==> config.mk <==
export PLATFORM = ihp-sg13g2
export DESIGN_NAME = throw_ypos_gen
export DESIGN_NICKNAME = d
export VERILOG_FILES = /design/src/rtl/throw_pkg.sv /design/src/rtl/tick_divider.sv /design/src/rtl/throw_ypos_gen.sv
export SDC_FILE = /design/constraint.sdc
export NUM_CORES = 1
export LEC_CHECK = 0
export BUFFER_PORTS_ARGS = -buffer_cell sg13g2_buf_2
export CORE_MARGIN = 20
export CORE_UTILIZATION = 40
export DETAILED_ROUTE_END_ITERATION = 12
export PLACE_DENSITY = 0.56
export REMOVE_ABC_BUFFERS = 1
export SLEW_MARGIN = 20
export SYNTH_ARGS = -nofsm -noshare
export SYNTH_HDL_FRONTEND = slang
export SYNTH_HIERARCHICAL = 1
export SYNTH_SLANG_ARGS = --single-unit
export TNS_END_PERCENT = 20
==> constraint.sdc <==
create_clock -name clk60MHz -period 4.9 [get_ports clk60MHz]
set_input_delay 0.49 -clock clk60MHz [delete_from_list [all_inputs] [get_ports clk60MHz]]
set_output_delay 0.49 -clock clk60MHz [all_outputs]
set_load 0.03 [all_outputs]
==> src/rtl/throw_pkg.sv <==
// Shared types and default trajectory constants for the throw X/Y generators.
package throw_pkg;

    typedef enum logic [1:0] {
        IDLE = 2'd0,
        RISE = 2'd1,
        FALL = 2'd2
    } throw_state_t;

    localparam int Y_IDLE_DEF     = 768;
    localparam int Y_LAUNCH_DEF   = 454;
    localparam int Y_GROUND_DEF   = 768;
    localparam int SPEED_DEF_DEF  = 20;
    localparam int SPEED_MAX_DEF  = 40;
    localparam int UP_TICKS_DEF   = 250000;
    localparam int DOWN_TICKS_DEF = 100000;

    // Counter width able to hold max(a, b) - 1, never narrower than one bit.
    function automatic int tick_cnt_w(input int a, input int b);
        int m;
        m = (a > b) ? a : b;
        return (m > 1) ? $clog2(m) : 1;
    endfunction

endpackage

==> src/rtl/tick_divider.sv <==
// Free-running step counter: tick is high in the cycle where the count equals period.
module tick_divider #(
    parameter int MAX_W = 18
) (
    input  logic             clk60MHz,
    input  logic             rst,
    input  logic             clr,
    input  logic [MAX_W-1:0] period,
    output logic             tick
);

    logic [MAX_W-1:0] cnt;

    assign tick = !clr && (cnt == period);

    always_ff @(posedge clk60MHz or posedge rst) begin
        if (rst) begin
            cnt <= '0;
        end else if (clr || tick) begin
            cnt <= '0;
        end else begin
            cnt <= cnt + 1'b1;
        end
    end

endmodule

==> src/rtl/throw_ypos_gen.sv <==
// Vertical trajectory of a thrown object: decelerating rise, apex, accelerating fall
// clamped at the ground line. state_dbg exposes the FSM for checkers.
module throw_ypos_gen
    import throw_pkg::*;
#(
    parameter int Y_W        = 12,
    parameter int SPD_W      = 6,
    parameter int Y_IDLE     = Y_IDLE_DEF,
    parameter int Y_LAUNCH   = Y_LAUNCH_DEF,
    parameter int Y_GROUND   = Y_GROUND_DEF,
    parameter int SPEED_DEF  = SPEED_DEF_DEF,
    parameter int SPEED_MAX  = SPEED_MAX_DEF,
    parameter int UP_TICKS   = UP_TICKS_DEF,
    parameter int DOWN_TICKS = DOWN_TICKS_DEF
) (
    input  logic             clk60MHz,
    input  logic             rst,
    input  logic             start,
    input  logic [SPD_W-1:0] speed_init,
    input  logic             abort,
    output logic [Y_W-1:0]   ypos,
    output logic             busy,
    output logic             apex,
    output logic             landed,
    output throw_state_t     state_dbg
);

    localparam int CNT_W = tick_cnt_w(UP_TICKS, DOWN_TICKS);
    localparam int YS_W  = Y_W + 1;

    localparam logic [Y_W-1:0]   Y_IDLE_V    = Y_W'(Y_IDLE);
    localparam logic [Y_W-1:0]   Y_LAUNCH_V  = Y_W'(Y_LAUNCH);
    localparam logic [Y_W-1:0]   Y_GROUND_V  = Y_W'(Y_GROUND);
    localparam logic [YS_W-1:0]  Y_GROUND_S  = YS_W'(Y_GROUND);
    localparam logic [SPD_W-1:0] SPEED_DEF_V = SPD_W'(SPEED_DEF);
    localparam logic [SPD_W-1:0] SPEED_MAX_V = SPD_W'(SPEED_MAX);
    localparam logic [CNT_W-1:0] UP_PER      = CNT_W'(UP_TICKS - 1);
    localparam logic [CNT_W-1:0] DOWN_PER    = CNT_W'(DOWN_TICKS - 1);

    throw_state_t     state;
    logic [SPD_W-1:0] speed;
    logic [SPD_W-1:0] speed_base;
    logic [SPD_W-1:0] speed_sel;
    logic [Y_W-1:0]   speed_y;
    logic [YS_W-1:0]  fall_sum;
    logic [CNT_W-1:0] period;
    logic             clr;
    logic             tick;

    // The counter only runs while airborne; abort restarts it from zero.
    assign clr        = abort || !(state == RISE || state == FALL);
    assign period     = (state == FALL) ? DOWN_PER : UP_PER;
    assign speed_base = (speed_init == '0) ? SPEED_DEF_V : speed_init;
    assign speed_sel  = (speed_base > SPEED_MAX_V) ? SPEED_MAX_V : speed_base;
    assign speed_y    = Y_W'(speed);
    assign fall_sum   = {1'b0, ypos} + YS_W'(speed);
    assign state_dbg  = state;

    tick_divider #(
        .MAX_W (CNT_W)
    ) u_tick (
        .clk60MHz (clk60MHz),
        .rst      (rst),
        .clr      (clr),
        .period   (period),
        .tick     (tick)
    );

    always_ff @(posedge clk60MHz or posedge rst) begin
        if (rst) begin
            state  <= IDLE;
            ypos   <= Y_IDLE_V;
            speed  <= SPEED_DEF_V;
            busy   <= 1'b0;
            apex   <= 1'b0;
            landed <= 1'b0;
        end else begin
            apex   <= 1'b0;
            landed <= 1'b0;
            if (abort) begin
                state <= IDLE;
                ypos  <= Y_IDLE_V;
                busy  <= 1'b0;
            end else begin
                case (state)
                    IDLE: begin
                        ypos <= Y_IDLE_V;
                        if (start) begin
                            state <= RISE;
                            ypos  <= Y_LAUNCH_V;
                            speed <= speed_sel;
                            busy  <= 1'b1;
                        end
                    end
                    RISE: begin
                        if (tick) begin
                            if (speed > SPD_W'(1)) begin
                                ypos  <= (ypos > speed_y) ? ypos - speed_y : '0;
                                speed <= speed - 1'b1;
                            end else begin
                                state <= FALL;
                                apex  <= 1'b1;
                            end
                        end
                    end
                    FALL: begin
                        if (tick) begin
                            if (fall_sum >= Y_GROUND_S) begin
                                state  <= IDLE;
                                ypos   <= Y_GROUND_V;
                                busy   <= 1'b0;
                                landed <= 1'b1;
                            end else begin
                                ypos  <= fall_sum[Y_W-1:0];
                                speed <= (speed >= SPEED_MAX_V) ? SPEED_MAX_V : speed + 1'b1;
                            end
                        end
                    end
                    default: begin
                        state <= IDLE;
                        ypos  <= Y_IDLE_V;
                        speed <= SPEED_DEF_V;
                        busy  <= 1'b0;
                    end
                endcase
            end
        end
    end

endmodule

# After elaboration in Yosys (flattened, before gate mapping)
# Index checks and enable logic that the tools add are counted.
# W data, S select, Z words.
[totals]
register_bits = 41
latchBits = 0
ram_bits = 0
rom_bits = 0
in_bits = 10
out_inout_bits = 17
elab_cells = 84
memories = 0
[op_classes]
n_addsub = 5
multipliers = 0
n_div = 0
order_cmp = 5
eq_ne = 15
shifts = 0
mux = 39
bitwise_logic = 1
reduce_logical = 12
[op_table]
columns = ["op", "n"]
rows = [
  ["$mux W12", 6],
  ["$mux W6", 8],
  ["$mux W18", 2],
  ["$pmux W12 S3", 1],
  ["$add A18 B1 Y18 const B", 1],
  ["$eq A18 B18 Y1", 1],
  ["$pmux W6 S3", 1],
  ["$add A12 B6 Y13", 1],
  ["$ge A13 B10 Y1 const B", 1],
  ["$gt A12 B6 Y1", 1],
  ["$mux W1", 12],
  ["$mux W2", 6],
  ["$ne A3 B2 Y1 const B", 4],
  ["$sub A12 B6 Y12", 1],
  ["$mux W10", 1],
  ["$add A6 B1 Y6 const B", 1],
  ["$ge A6 B6 Y1 const B", 1],
  ["$gt A6 B1 Y1 const B", 1],
  ["$gt A6 B6 Y1 const B", 1],
  ["$logic_not A6 Y1", 1],
  ["$ne A2 B1 Y1 const B", 3],
  ["$ne A2 B2 Y1 const B", 3],
  ["$ne A3 B3 Y1 const B", 2],
  ["$pmux W2 S3", 1],
  ["13 further kinds", 16],
]

# Depth between registers and ports, before layout
# Gate-level depths: netlist of run 1.
[logic_depth]
depth_word = 9
mapped_depth = 15
ltp_nobuf = 12

# Hierarchy
# The synthesis of run 1 kept the hierarchy.
[by_module_without_submodules]
columns = ["module", "instances", "cells_each", "area_per_inst_um2", "seq_area_each_um2"]
rows = [
  ["throw_ypos_gen", 1, 328, 4011.3, 1126.7],
  ["tick_divider", 1, 123, 2070.2, 881.8],
]

# Least setup slack after synthesis of run 1
# OpenSTA, ideal clock, no wires.
[synth_timing]
path_type = "flip-flop to flip-flop"
start = "register state[0], in the netlist state_dbg[0]"
end = "register speed[5]"
setup_ps = 127
arrival_ps = 2428
required_time_ps = 4773
path_slack_ps = 2344
path_stages_with_launch = 16
n_path_buf = 3
synth_period_minus_slack_ps = 2556
cell_sequence = "dfrbpq_1 nand2b_1 inv_1 o21ai_1 buf_4 or4_1 nor4_2 buf_8 and2_1 nand2b_1 a21o_1 nor2_1 and3_1 buf_1 nand2_1 a22oi_1"
[synth_via]
word_cells_on_any_way = 17
cone_classes = "eq/ne: 8; mux: 2; reduce/logical: 7"
[synth_lines]
columns = ["element", "line_no", "rtl"]
rows = [
  ["start: declaration", "throw_ypos_gen.sv:40", "throw_state_t state;"],
  ["start signal: assignment", "throw_ypos_gen.sv:71", "state <= IDLE;"],
  ["start signal: assignment", "throw_ypos_gen.sv:81", "state <= IDLE;"],
  ["start signal: assignment", "throw_ypos_gen.sv:89", "state <= RISE;"],
  ["$eq A2 B2 Y1 (*)", "throw_ypos_gen.sv:52", "assign period = (state == FALL) ? DOWN_PER : UP_PER;"],
  ["$mux W18 (*)", "throw_ypos_gen.sv:52", ""],
  ["via period[12]", "throw_ypos_gen.sv:46", "logic [CNT_W-1:0] period;"],
  ["$eq A18 B18 Y1 (*)", "tick_divider.sv:14", "assign tick = !clr && (cnt == period);"],
  ["$logic_and A1 B1 Y1 (*)", "tick_divider.sv:14", ""],
  ["via tick", "throw_ypos_gen.sv:48", "logic tick;"],
  ["$ne A2 B1 Y1 (no line)", "n/a", ""],
  ["$reduce_and A6 Y1 (no line) (*)", "n/a", ""],
  ["end signal: assignment", "throw_ypos_gen.sv:91", "speed <= speed_sel;"],
  ["end signal: assignment", "throw_ypos_gen.sv:99", "speed <= speed - 1'b1;"],
  ["end signal: assignment", "throw_ypos_gen.sv:115", "speed <= (speed >= SPEED_MAX_V) ? SPEED_MAX_V : speed + 1'b1;"],
  ["end: declaration", "throw_ypos_gen.sv:41", "logic [SPD_W-1:0] speed;"],
]
# Mark *: on every way through the listed nets, which the timed path passes. The rest lies on a longest branch.
# A chain may end at the register's enable or synchronous reset.

# Worst setup path after layout of run 1
[layout_timing]
start = "register state[1], in the netlist state_dbg[1]"
end = "register ypos[10]"
[layout_via]
elab_chain_cells = 8
word_cells_on_any_way = 16
cone_classes = "eq/ne: 6; mux: 3; reduce/logical: 7"
[layout_lines]
columns = ["element", "line_no", "rtl"]
rows = [
  ["$eq A2 B1 Y1 / $eq A2 B2 Y1 (equally long branches)", "throw_ypos_gen.sv:51", "assign clr = abort || !(state == RISE || state == FALL);"],
  ["$logic_or A1 B1 Y1 (*)", "throw_ypos_gen.sv:51", ""],
  ["$logic_not A1 Y1 (*)", "throw_ypos_gen.sv:51", ""],
  ["$logic_or A1 B1 Y1 (*)", "throw_ypos_gen.sv:51", ""],
  ["via clr", "throw_ypos_gen.sv:47", "logic clr;"],
  ["$logic_not A1 Y1 (*)", "tick_divider.sv:14", ""],
  ["$logic_and A1 B1 Y1 (*)", "tick_divider.sv:14", ""],
  ["via tick", "throw_ypos_gen.sv:48", ""],
  ["$ne A3 B2 Y1 (no line)", "n/a", ""],
  ["$reduce_and A3 Y1 (no line) (*)", "n/a", ""],
  ["end signal: assignment", "throw_ypos_gen.sv:98", "ypos <= (ypos > speed_y) ? ypos - speed_y : '0;"],
  ["end signal: assignment", "throw_ypos_gen.sv:114", "ypos <= fall_sum[Y_W-1:0];"],
  ["end: declaration", "throw_ypos_gen.sv:21", "output logic [Y_W-1:0] ypos,"],
]
# Marks and branches as above.

==> results of run 1 <==
==> worst min path at each step <==
stage / slack [ps] / start / endpoint
global route: 310 / ypos[11] / ypos[11]
floorplan: 310 / ypos[9] / ypos[9]
finish: 290 / ypos[11] / ypos[11]
detailed placement: 270 / ypos[11] / ypos[11]
CTS: 290 / ypos[11] / ypos[11]
global placement: 280 / ypos[11] / ypos[11]
==> cell usage after synthesis, drive strengths merged (2+ instances only) <==
| library cell | n | area, sq um |
|---|---|---|
| nand3 | 20 | 181.4 |
| or2 | 11 | 99.79 |
| xnor2 | 23 | 333.8 |
| nand4 | 14 | 152.4 |
| nand2b | 24 | 217.7 |
| a22oi | 8 | 86.79 |
| a221oi | 25 | 362.9 |
| inv | 27 | 147.0 |
| nor4 | 16 | 185.1 |
| or3 | 6 | 76.20 |
| nand3b | 4 | 50.80 |
| and2 | 5 | 45.36 |
| o21ai | 42 | 381.0 |
| nand2 | 34 | 246.8 |
| and4 | 3 | 43.55 |
| nor2 | 40 | 290.3 |
| buf | 23 | 252.2 |
| or4 | 2 | 29.03 |
| a21o | 9 | 114.3 |
| a21oi | 29 | 263.1 |
| xor2 | 13 | 188.7 |
| nor3 | 14 | 134.3 |
| and3 | 5 | 63.50 |
| dfrbpq | 41 | 2009 |
| nor2b | 10 | 94.35 |
==> power breakdown <==
| part | total, mW | switching, mW | internal (mW) |
|---|---|---|---|
| clock | 0.155 | 0.0826 | 0.0719 |
| combinational | 0.274 | 0.175 | 0.0993 |
| sequential | 0.516 | 0.0283 | 0.488 |
==> sequential cells by signal, summed over array words and instances (netlist names) <==
register / cells
u_tick/cnt: 18
busy: 1
landed: 1
state_dbg: 2
speed: 6
apex: 1
ypos: 12
==> critical path: stages, from the launching register on <==
cell      delay (ps)
dfrbpq_1         210
buf_1            170
nor2b_1          280
o21ai_1          210
or4_1            250
nor4_2           230
and2_1           180
nand2b_1          90
a21o_1           150
nor2_1           190
and2_1           200
nor2b_1          140
mux2_1           120
==> layer usage <==
metal,vias up,GRT usage,routed length (microns)
Metal1,1746,-,-
Metal3,74,0.1272,6833
Metal5,-,0,41
Metal4,2,0,376
Metal2,1558,0.1547,5903
==> cell type report <==
class	count	area, sq um
fillers	920	7882
tie cells	12	87.09
multi-input cells	358	3660
clock inverters	7	38.10
clock buffers	9	130.6
inverters	27	147.0
repair buffers	55	446.3
flip-flops and latches	41	2009
==> cells by family (layout without fill, tap and decap cells) <==
logic type      after synthesis  in the layout  share of synthesized area
compound gates              113            113                     0.1986
buf+inv                      50             98                    0.06564
xor+xnor                     36             36                    0.08592
simple gates                208            208                     0.3142
flops                        41             41                     0.3303
mux                           1              1                   0.002983
other cells                   2             12                   0.002387
==> key figures, run 1 <==
Status
  – Outcome: completed

STA
  – Max transition margin: 0.8290
  – Final setup margin: around 2300 ps
  – Worst Max-Slew Pin Slew: 428.7 ps
  – Setup total negative slack: 0 ps
  – Endpoints failing setup: 0
  – Final max-slew violation count: 0
  – Final period util: 0.5207
  – Hold Slack: around 290 ps
  – Final hold vios: 0
  – Final Critical Period: around 2600 ps
  – RSZ-0062 raised after global routing: false
  – Max-fanout violation count: 0
  – Worst Skew: roughly 5.3 ps
  – FMAX: around 0.39 GHz

Route
  – Post-route ant nets: 0
  – Routed len/inst: approximately 26 microns
  – Vias per std cell: roughly 6.6
  – Routed wire length: 13160 microns
  – Vias: approximately 3400
  – 1st-iter DRT viols: just over 200
  – DRC errors left: 0
  – Drt first pass iters: 4

Yosys
  – Syn Inst Count: 451
  – Cell area after synthesis: around 6100 sq um
  – Count of cell types in the netlist: 34
  – Syn_area_per_cell: ~13 sq um
  – Synth Flop Type: dfrbpq_1
  – Seq cells post-synth: 41
  – Post-synthesis sequential area ratio: 0.3303
  – Yosys warning count: 4

Floorplanning
  – Die width: ~160 microns
  – Starting density of the core: 0.4224
  – Core area: between 10000 and 15000 sq um
  – Ports: 27
  – Total die area: ~27000 sq um
  – Well Taps: 0
  – Die Y: 163.3 microns
  – Core Rows: 31

Clock network
  – Hold-fix buffer count after cts: 0
  – Post-CTS Setup Repair Bufs: 0
  – CTS resizes: 0
  – Clock latency on the worst-skew pair: roughly 230 ps
  – Clock root cell: buf_4
  – Clk sinks: 41
  – Inserted Clock Buffers: 9
  – Clock transition at path regs: ~50 ps
  – TritonCTS clock tree: done
  – H-tree levels: 3
  – Bufs on Longest Clock Path: 2

Cells and area
  – # diodes: 0
  – Layout area overhead: 7.160%
  – Nets: roughly 510
  – Commonest non-fill, non-tap cells in the layout: o21ai_1 (42), dfrbpq_1 (41), nor2_1 (40)
  – Commonest non-fill, non-tap cell in the layout: o21ai_1
  – Post-route design area: approximately 6500 sq um
  – Share of layout cells above drive strength 1: 0.07466
  – Layout Cells excl Fill: approximately 510
  – Fin util: 0.4526

Flow run
  – Max Cap Viol: 0

Critical path
  – Critical path fanouts, max: 8
  – Beginning of the worst register-to-register path: state_dbg[1]
  – Worst setup SP type: flip-flop
  – Worst reg2reg endpoint: ypos[10]
  – Worst R2R Setup Slack: around 2300 ps
  – Crit path from: state_dbg[1]
  – Kind of critical path: reg -> reg
  – WP data required: approximately 5000 ps
  – Critical path destination: ypos[10]
  – Crit path DAT: between 2000 and 3000 ps
  – CP endpoint kind: flip-flop
  – Cell count of the worst reg-to-reg path: 12

GRT
  – First-pass GRT wire length: roughly 21000 microns
  – Largest net degree at the start of global routing: 9
  – Antenna violations before repair: 0
  – Grt total ovfl: 0
  – Vias in the first global route: 3432
  – GRT Util Overall: 0.06984

Power
  – P_leak: just over 500 nW
  – Pwr/cell area: about 150 nW/um^2
  – Final Power: about 950 uW
  – Max IR drop VDD: ~0.0022 V

Placement
  – Final HPWL DP: 10180 microns
  – Setup WS pre-CTS: 2386 ps
  – Final GP Congestion: roughly 0.5
  – IO buf count: 26
  – Placed cell area: ~6300 sq um
  – Placed cell count: between 400 and 500

Worst hold path
  – Worst Hold Depth: 2
  – Worst hold path type: reg -> reg
(Power assumes the default switching activity.)
==> inputs of run 2 (changes only) <==
--- a/config.mk
+++ b/config.mk
@@ -9,7 +9,7 @@
 export CORE_MARGIN = 20
 export CORE_UTILIZATION = 40
 export DETAILED_ROUTE_END_ITERATION = 12
-export PLACE_DENSITY = 0.56
+export PLACE_DENSITY = 0.58
 export REMOVE_ABC_BUFFERS = 1
 export SLEW_MARGIN = 20
 export SYNTH_ARGS = -nofsm -noshare
==> constraint.sdc (replaced) <==
create_clock -name clk60MHz -period 2.1 [get_ports clk60MHz]
set_input_delay 0.21 -clock clk60MHz [delete_from_list [all_inputs] [get_ports clk60MHz]]
set_output_delay 0.21 -clock clk60MHz [all_outputs]
set_load 0.03 [all_outputs]
==> run 2 against run 1 <==
  * First-iteration DRC count decreased by 5.9%
  * Via count increased by 0.89%
  * Worst setup slack got worse by 2200 ps
  * Clock skew increased by 0.66 ps
==> key figures, run 2 (synthesized netlist as in run 1, its figures left out) <==
Status
  – Outcome: completed

Clock network
  – TritonCTS clock tree: done
  – Clk sinks: 41 (unchanged)
  – Clock latency on the worst-skew pair: 240 ps (about the same)
  – Inserted Clock Buffers: 9 (unchanged)
  – H-tree levels: 3 (unchanged)
  – Bufs on Longest Clock Path: 2 (unchanged)
  – Clock transition at path regs: 40 ps (about the same)
  – Clock root cell: buf_4

Floorplanning
  – Core Rows: 31 (unchanged)
  – Well Taps: 0 (unchanged)
  – Total die area: 26670 sq um (unchanged)
  – Core area: 14400 sq um (unchanged)
  – Die Y: 163.3 microns (unchanged)
  – Starting density of the core: 0.4224 (unchanged)
  – Die width: 163.3 microns (unchanged)
  – Ports: 27 (unchanged)

STA
  – Worst Max-Slew Pin Slew: 370.4 ps (-58.34 ps)
  – Max transition margin: 0.8523 (+0.02327)
  – Hold Slack: 169.2 ps (-120.3 ps)
  – Max-fanout violation count: 0 (unchanged)
  – Endpoints failing setup: 0 (unchanged)
  – Worst Skew: 5.938 ps (+0.6632 ps)
  – FMAX: 0.5161 GHz (+32%)
  – RSZ-0062 raised after global routing: false
  – Final max-slew violation count: 0 (unchanged)
  – Final hold vios: 0 (unchanged)
  – Final Critical Period: 1938 ps (-614.1 ps)
  – Final setup margin: 162.5 ps (-2186 ps)
  – Final period util: 0.9226 (+0.4019)

GRT
  – Grt total ovfl: 0 (unchanged)
  – First-pass GRT wire length: 21130 microns (-1.2%)
  – Antenna violations before repair: 0 (unchanged)
  – Largest net degree at the start of global routing: 9 (unchanged)
  – GRT Util Overall: 0.06879 (-0.001049)
  – Vias in the first global route: 3410 (-0.64%)

Critical path
  – Beginning of the worst register-to-register path: state_dbg[0]
  – Crit path DAT: 2050 ps (-610 ps)
  – Crit path from: state_dbg[0]
  – CP Cell Sequence: nand2b_2 > inv_2 > o21ai_1 > or4_1 > nor4_2 > and2_1 > nand2b_1 > a21o_1 > nor2_2 > buf_1 > and3_1 > nand2_1 > a22oi_1
  – Critical path fanouts, max: 6 (-2)
  – Max incr delay on CP: 230 ps (-50 ps)
  – Kind of critical path: reg -> reg
  – Worst setup SP type: flip-flop
  – CP endpoint kind: flip-flop
  – WP data required: 2210 ps (-2790 ps)
  – CP max stage cell: or4_1

Route
  – Vias: 3410 (+0.89%)
  – DRC errors left: 0 (unchanged)
  – Drt first pass iters: 4 (unchanged)
  – Vias per std cell: 6.533 (-1.6%)
  – 1st-iter DRT viols: 193 (-5.9%)
  – Routed len/inst: 25.28 microns (-2.2%)
  – Post-route ant nets: 0 (unchanged)
  – Routed wire length: 13200 microns (+0.32%)

Cells and area
  – Layout area overhead: 8.890%
  – Top reg by flops: u_tick/cnt
  – # diodes: 0 (unchanged)
  – Layout Cells excl Fill: 522 (+2.6%)
  – Post-route design area: 6623 sq um (+1.6%)
  – Number of flip-flops in the largest register: 18 (unchanged)
  – Commonest non-fill, non-tap cells in the layout: o21ai_1 (42), buf_1 (42), dfrbpq_1 (41)
  – Nets: 527 (+2.5%)
  – Top Registers: u_tick/cnt x18, ypos x12, speed x6
  – Share of layout cells above drive strength 1: 0.07854 (+0.003888)

Worst hold path
  – Worst hold path type: in -> reg
  – Hold Startpoint: speed_init[1]

Placement
  – Placed cell area: 6428 sq um (+1.3%)
  – Placed cell count: 504 (+2.2%)
  – IO buf count: 26 (unchanged)
  – Final HPWL DP: 10390 microns (+2.0%)
  – Setup WS pre-CTS: 14.59 ps (-2372 ps)
  – Final GP Congestion: 0.4951 (-0.62%)

Power
  – P_leak: 504.1 nW (-1.1%)
  – Max IR drop VDD: 0.004261 V (+91%)
  – Final Power: 2.220 mW (+130%)
  – Pwr/cell area: 335.2 nW/um^2 (+130%)

Flow run
  – Max Cap Viol: 0 (unchanged)
-- run 2: cell count changes in the layout (fill, tap and decap cells not counted), sizes merged --
cell  delta
buf     +13
-- run 2: critical path, delay by kind of cell (launching register included) --
kind            cells  cell delay [ps]
simple gates        8             1130
compound gates      3              310
flops               1              180
buf+inv             2              190
-- run 2: what timing repair did --
action | CTS | global route
gates resized for setup | 0 | 3
hold buffers | 0 | 0
setup buffers | 0 | 2
setup endpoints to repair | 0 | 14
-- run 2: routing by layer --
layer	GRT usage	part of all wire	vias up	routed length, microns
Metal1	-	-	1776	-
Metal2	0.1576	0.46	1532	6074
Metal3	0.1213	0.51	100	6690
Metal4	0	0.031	2	410
Metal5	0	0.0016	-	21
-- run 2: cell type report --
type	count	area [sq um]
fill	906	7777
multi-input combinational	358	3669
sequential	41	2009
timing repair buffer	68	540.7
inverter	27	148.8
clock buffer	9	130.6
tie	12	87.09
clock inverter	7	38.10
-- run 2: power breakdown --
| group | switching, mW | internal [mW] |
|---|---|---|
| combinational | 0.411 | 0.244 |
| sequential | 0.0656 | 1.14 |
| clock | 0.193 | 0.167 |
| total | 0.670 | 1.55 |
-- run 2: stage by stage --
stage                     setup TNS (ps)  utilization
after global routing                   0       0.4599
final                                  0       0.4599
after global placement                 0       0.4464
after floorplan                   -15190            -
after CTS                              0       0.4582
after detailed placement               0       0.4464
-- run 2: final timing paths --
check	depth (start not counted)	slack, ps	endpoint
min in group asynchronous	2	230	u_tick/cnt[9]
setup / recovery	13	160	speed[5]
setup reg to reg	13	160	speed[5]
hold reg to reg	2	280	ypos[11]
hold / removal	3	170	speed[1]
max in group asynchronous	4	1340	speed[0]
==> inputs of run 3 (changes only) <==
--- a/config.mk
+++ b/config.mk
@@ -9,7 +9,8 @@
 export CORE_MARGIN = 20
 export CORE_UTILIZATION = 40
 export DETAILED_ROUTE_END_ITERATION = 12
-export PLACE_DENSITY = 0.58
+export GPL_TIMING_DRIVEN = 0
+export PLACE_DENSITY = 0.63
 export REMOVE_ABC_BUFFERS = 1
 export SLEW_MARGIN = 20
 export SYNTH_ARGS = -nofsm -noshare
==> constraint.sdc (replaced) <==
create_clock -name clk60MHz -period 1.7 [get_ports clk60MHz]
set_input_delay 0.17 -clock clk60MHz [delete_from_list [all_inputs] [get_ports clk60MHz]]
set_output_delay 0.17 -clock clk60MHz [all_outputs]
set_load 0.03 [all_outputs]
==> run 3 against run 2 <==
  * The flow now finishes with violations (negative setup slack)
  * Clock skew increased by 4.4 ps
  * Sequential cell count is the same
  * Via count increased by 9.2%
  * Worst setup slack worse by 550 ps
  * Maximum frequency shrank 7.2%
  * Clock power up 25%
  * Routed wire length up 12%
  * Non-clock buffer count increased by 44
  * Die area unchanged
  * Worst hold slack lost 12 ps
  * Highest routed layer unchanged
==> key figures, run 3 (synthesized netlist as in run 1, its figures left out) <==
Status
  – Outcome: finished with violations
  – Failing checks: negative setup slack

Route
  – Routed len/inst: 26.14 microns (+3.4%)
  – Drt first pass iters: 4 (unchanged)
  – WL Metal4: 722 microns (+76%)
  – Vias: 3725 (+9.2%)
  – 1st-iter DRT viols: 245 (+27%)
  – Post-route ant nets: 0 (unchanged)
  – Wl on Metal2: 7189 microns (+18%)
  – Vias per std cell: 6.581 (+0.75%)
  – Routed Metal3 length: 6864 microns (+2.6%)
  – Routed wire length: 14800 microns (+12%)
  – Max Used Layer: Metal5
  – DRC errors left: 0 (unchanged)

Cells and area
  – Layout Cells excl Fill: 566 (+8.4%)
  – Sequential Area: 2012 sq um (+0.18%)
  – Layout area overhead: 19.99%
  – Multi-input logic area: 3770 sq um (+2.8%)
  – Top Registers: u_tick/cnt x18, ypos x12, speed x6
  – Commonest non-fill, non-tap cell in the layout: buf_1
  – Commonest non-fill, non-tap cells in the layout: buf_1 (62), o21ai_1 (42), dfrbpq_1 (39)
  – Number of flip-flops in the largest register: 18 (unchanged)
  – Nets: 571 (+8.3%)
  – Top reg by flops: u_tick/cnt
  – Fillers: 872 (-3.8%)
  – Share of layout cells above drive strength 1: 0.1608 (+0.08223)
  – Post-route design area: 7298 sq um (+10%)
  – # diodes: 0 (unchanged)

Critical path
  – Worst setup SP type: flip-flop
  – Crit path DAT: 2200 ps (+150 ps)
  – Worst R2R Setup Slack: -390 ps (-550 ps)
  – Cell count of the worst reg-to-reg path: 17 (+4)
  – CP endpoint kind: flip-flop
  – Worst reg2reg endpoint: ypos[1]
  – Critical path fanouts, max: 7 (+1)
  – Critical path destination: ypos[1]
  – Kind of critical path: reg -> reg
  – WP data required: 1810 ps (-400 ps)
  – Beginning of the worst register-to-register path: state_dbg[1]
  – Crit path from: state_dbg[1]

Placement
  – Final GP Congestion: 0.4848 (-2.1%)
  – Final HPWL DP: 10680 microns (+2.8%)
  – Placed cell area: 6436 sq um (+0.11%)
  – Placed cell count: 505 (+0.20%)
  – IO buf count: 26 (unchanged)

Flow run
  – Max Cap Viol: 0 (unchanged)

STA
  – Worst Max-Slew Pin Slew: 380.1 ps (+9.689 ps)
  – Max transition margin: 0.8484 (-0.003864)
  – Worst Skew: 10.33 ps (+4.394 ps)
  – RSZ-0062 raised after global routing: true
  – Hold Slack: 157.3 ps (-11.93 ps)
  – Endpoints failing setup: 20 (+20)
  – Final setup margin: -387.0 ps (-549.5 ps)
  – Max-fanout violation count: 0 (unchanged)
  – Final Critical Period: 2087 ps (+149.5 ps)
  – Final period util: 1.228 (+0.3050)
  – FMAX: 0.4792 GHz (-7.2%)
  – Final max-slew violation count: 0 (unchanged)
  – Final hold vios: 0 (unchanged)

Clock network
  – Hold-fix buffer count after cts: 0 (unchanged)
  – Clock transition at path regs: 50 ps (about the same)
  – Clock root cell: buf_4
  – H-tree levels: 3 (unchanged)
  – Inserted Clock Buffers: 9 (unchanged)
  – TritonCTS clock tree: done
  – Bufs on Longest Clock Path: 2 (unchanged)
  – Clock latency on the worst-skew pair: 240 ps (about the same)
  – Clk sinks: 41 (unchanged)

GRT
  – First-pass GRT wire length: 23180 microns (+9.7%)
  – Vias in the first global route: 3564 (+4.5%)
  – Largest net degree at the start of global routing: 9 (unchanged)
  – Grt total ovfl: 0 (unchanged)
  – GRT Util Overall: 0.07602 (+0.007231)
  – Antenna violations before repair: 0 (unchanged)

Power
  – Pwr/cell area: 389.8 nW/um^2 (+16%)
  – P_leak: 473.8 nW (-6.0%)
  – Max IR drop VDD: 0.003658 V (-14%)

Floorplanning
  – Total die area: 26670 sq um (unchanged)
  – Starting density of the core: 0.4224 (unchanged)
  – Core Rows: 31 (unchanged)
  – Die Y: 163.3 microns (unchanged)
  – Core area: 14400 sq um (unchanged)
  – Die width: 163.3 microns (unchanged)
  – Ports: 27 (unchanged)
  – Well Taps: 0 (unchanged)

Worst hold path
  – Worst hold path type: in -> reg
==> run 3: worst max-delay path, cell delays in order (launching register included) <==
cell and delay, ps:
dfrbpq_2 210, buf_8 80, nand2b_2 60, buf_8 90, buf_16 80, xor2_1 90
or4_1 220, nor4_2 130, buf_2 110, and2_2 110, nand2b_1 80, a21o_1 160
buf_1 100, nand2_2 60, buf_8 90, nand2_2 60, nor4_2 150, a221oi_1 90
==> run 3: how the worst min path moves through the flow <==
stage | from | endpoint | slack, ps | depth (start not counted)
after floorplan | abort | busy | 220 | 1
after global placement | ypos[11] | ypos[11] | 270 | 2
after detailed placement | ypos[11] | ypos[11] | 270 | 2
after CTS | speed_init[1] | speed[1] | 140 | 3
after global routing | start | state_dbg[0] | 140 | 3
final | speed_init[1] | speed[1] | 160 | 3
==> run 3: metal layers <==
layer	vias to the layer above	GRT usage
Metal1	1862	-
Metal2	1710	0.1854
Metal3	149	0.1254
Metal4	4	0
Metal5	-	0
==> run 3: cell type report <==
class	count	share of cell area
Tie cell	12	0.01193
Timing Repair Buffer	112	0.1507
Clock buffer	9	0.01790
Multi-Input combinational cell	358	0.5167
Inverter	27	0.02188
Sequential cell	41	0.2757
Clock inverter	7	0.005221
==> run 3: metrics by stage <==
stage	utilization	power [mW]	setup TNS, ps	worst slack [ps]
floorplan	-	2.034	-31590	-1221
CTS	0.4977	2.826	-6233	-416.0
global placement	0.4263	2.227	-67020	-2228
finish	0.5068	2.845	-5350	-387.0
detailed placement	0.4470	2.289	-44300	-1605
global route	0.5068	2.986	-7732	-500.3
==> run 3: repair_timing <==
action | CTS | global route
setup endpoints to repair | 41 | 39
cloned | 0 | 0
endpoints found under the hold margin | 0 | 0
pin swaps | 18 | 14
setup buffers | 35 | 13
resized for setup | 64 | 16
==> run 3: report_power, final <==
group / internal, mW / switching [mW]
logic: 0.359 / 0.579
clock network: 0.207 / 0.246
registers: 1.41 / 0.0470
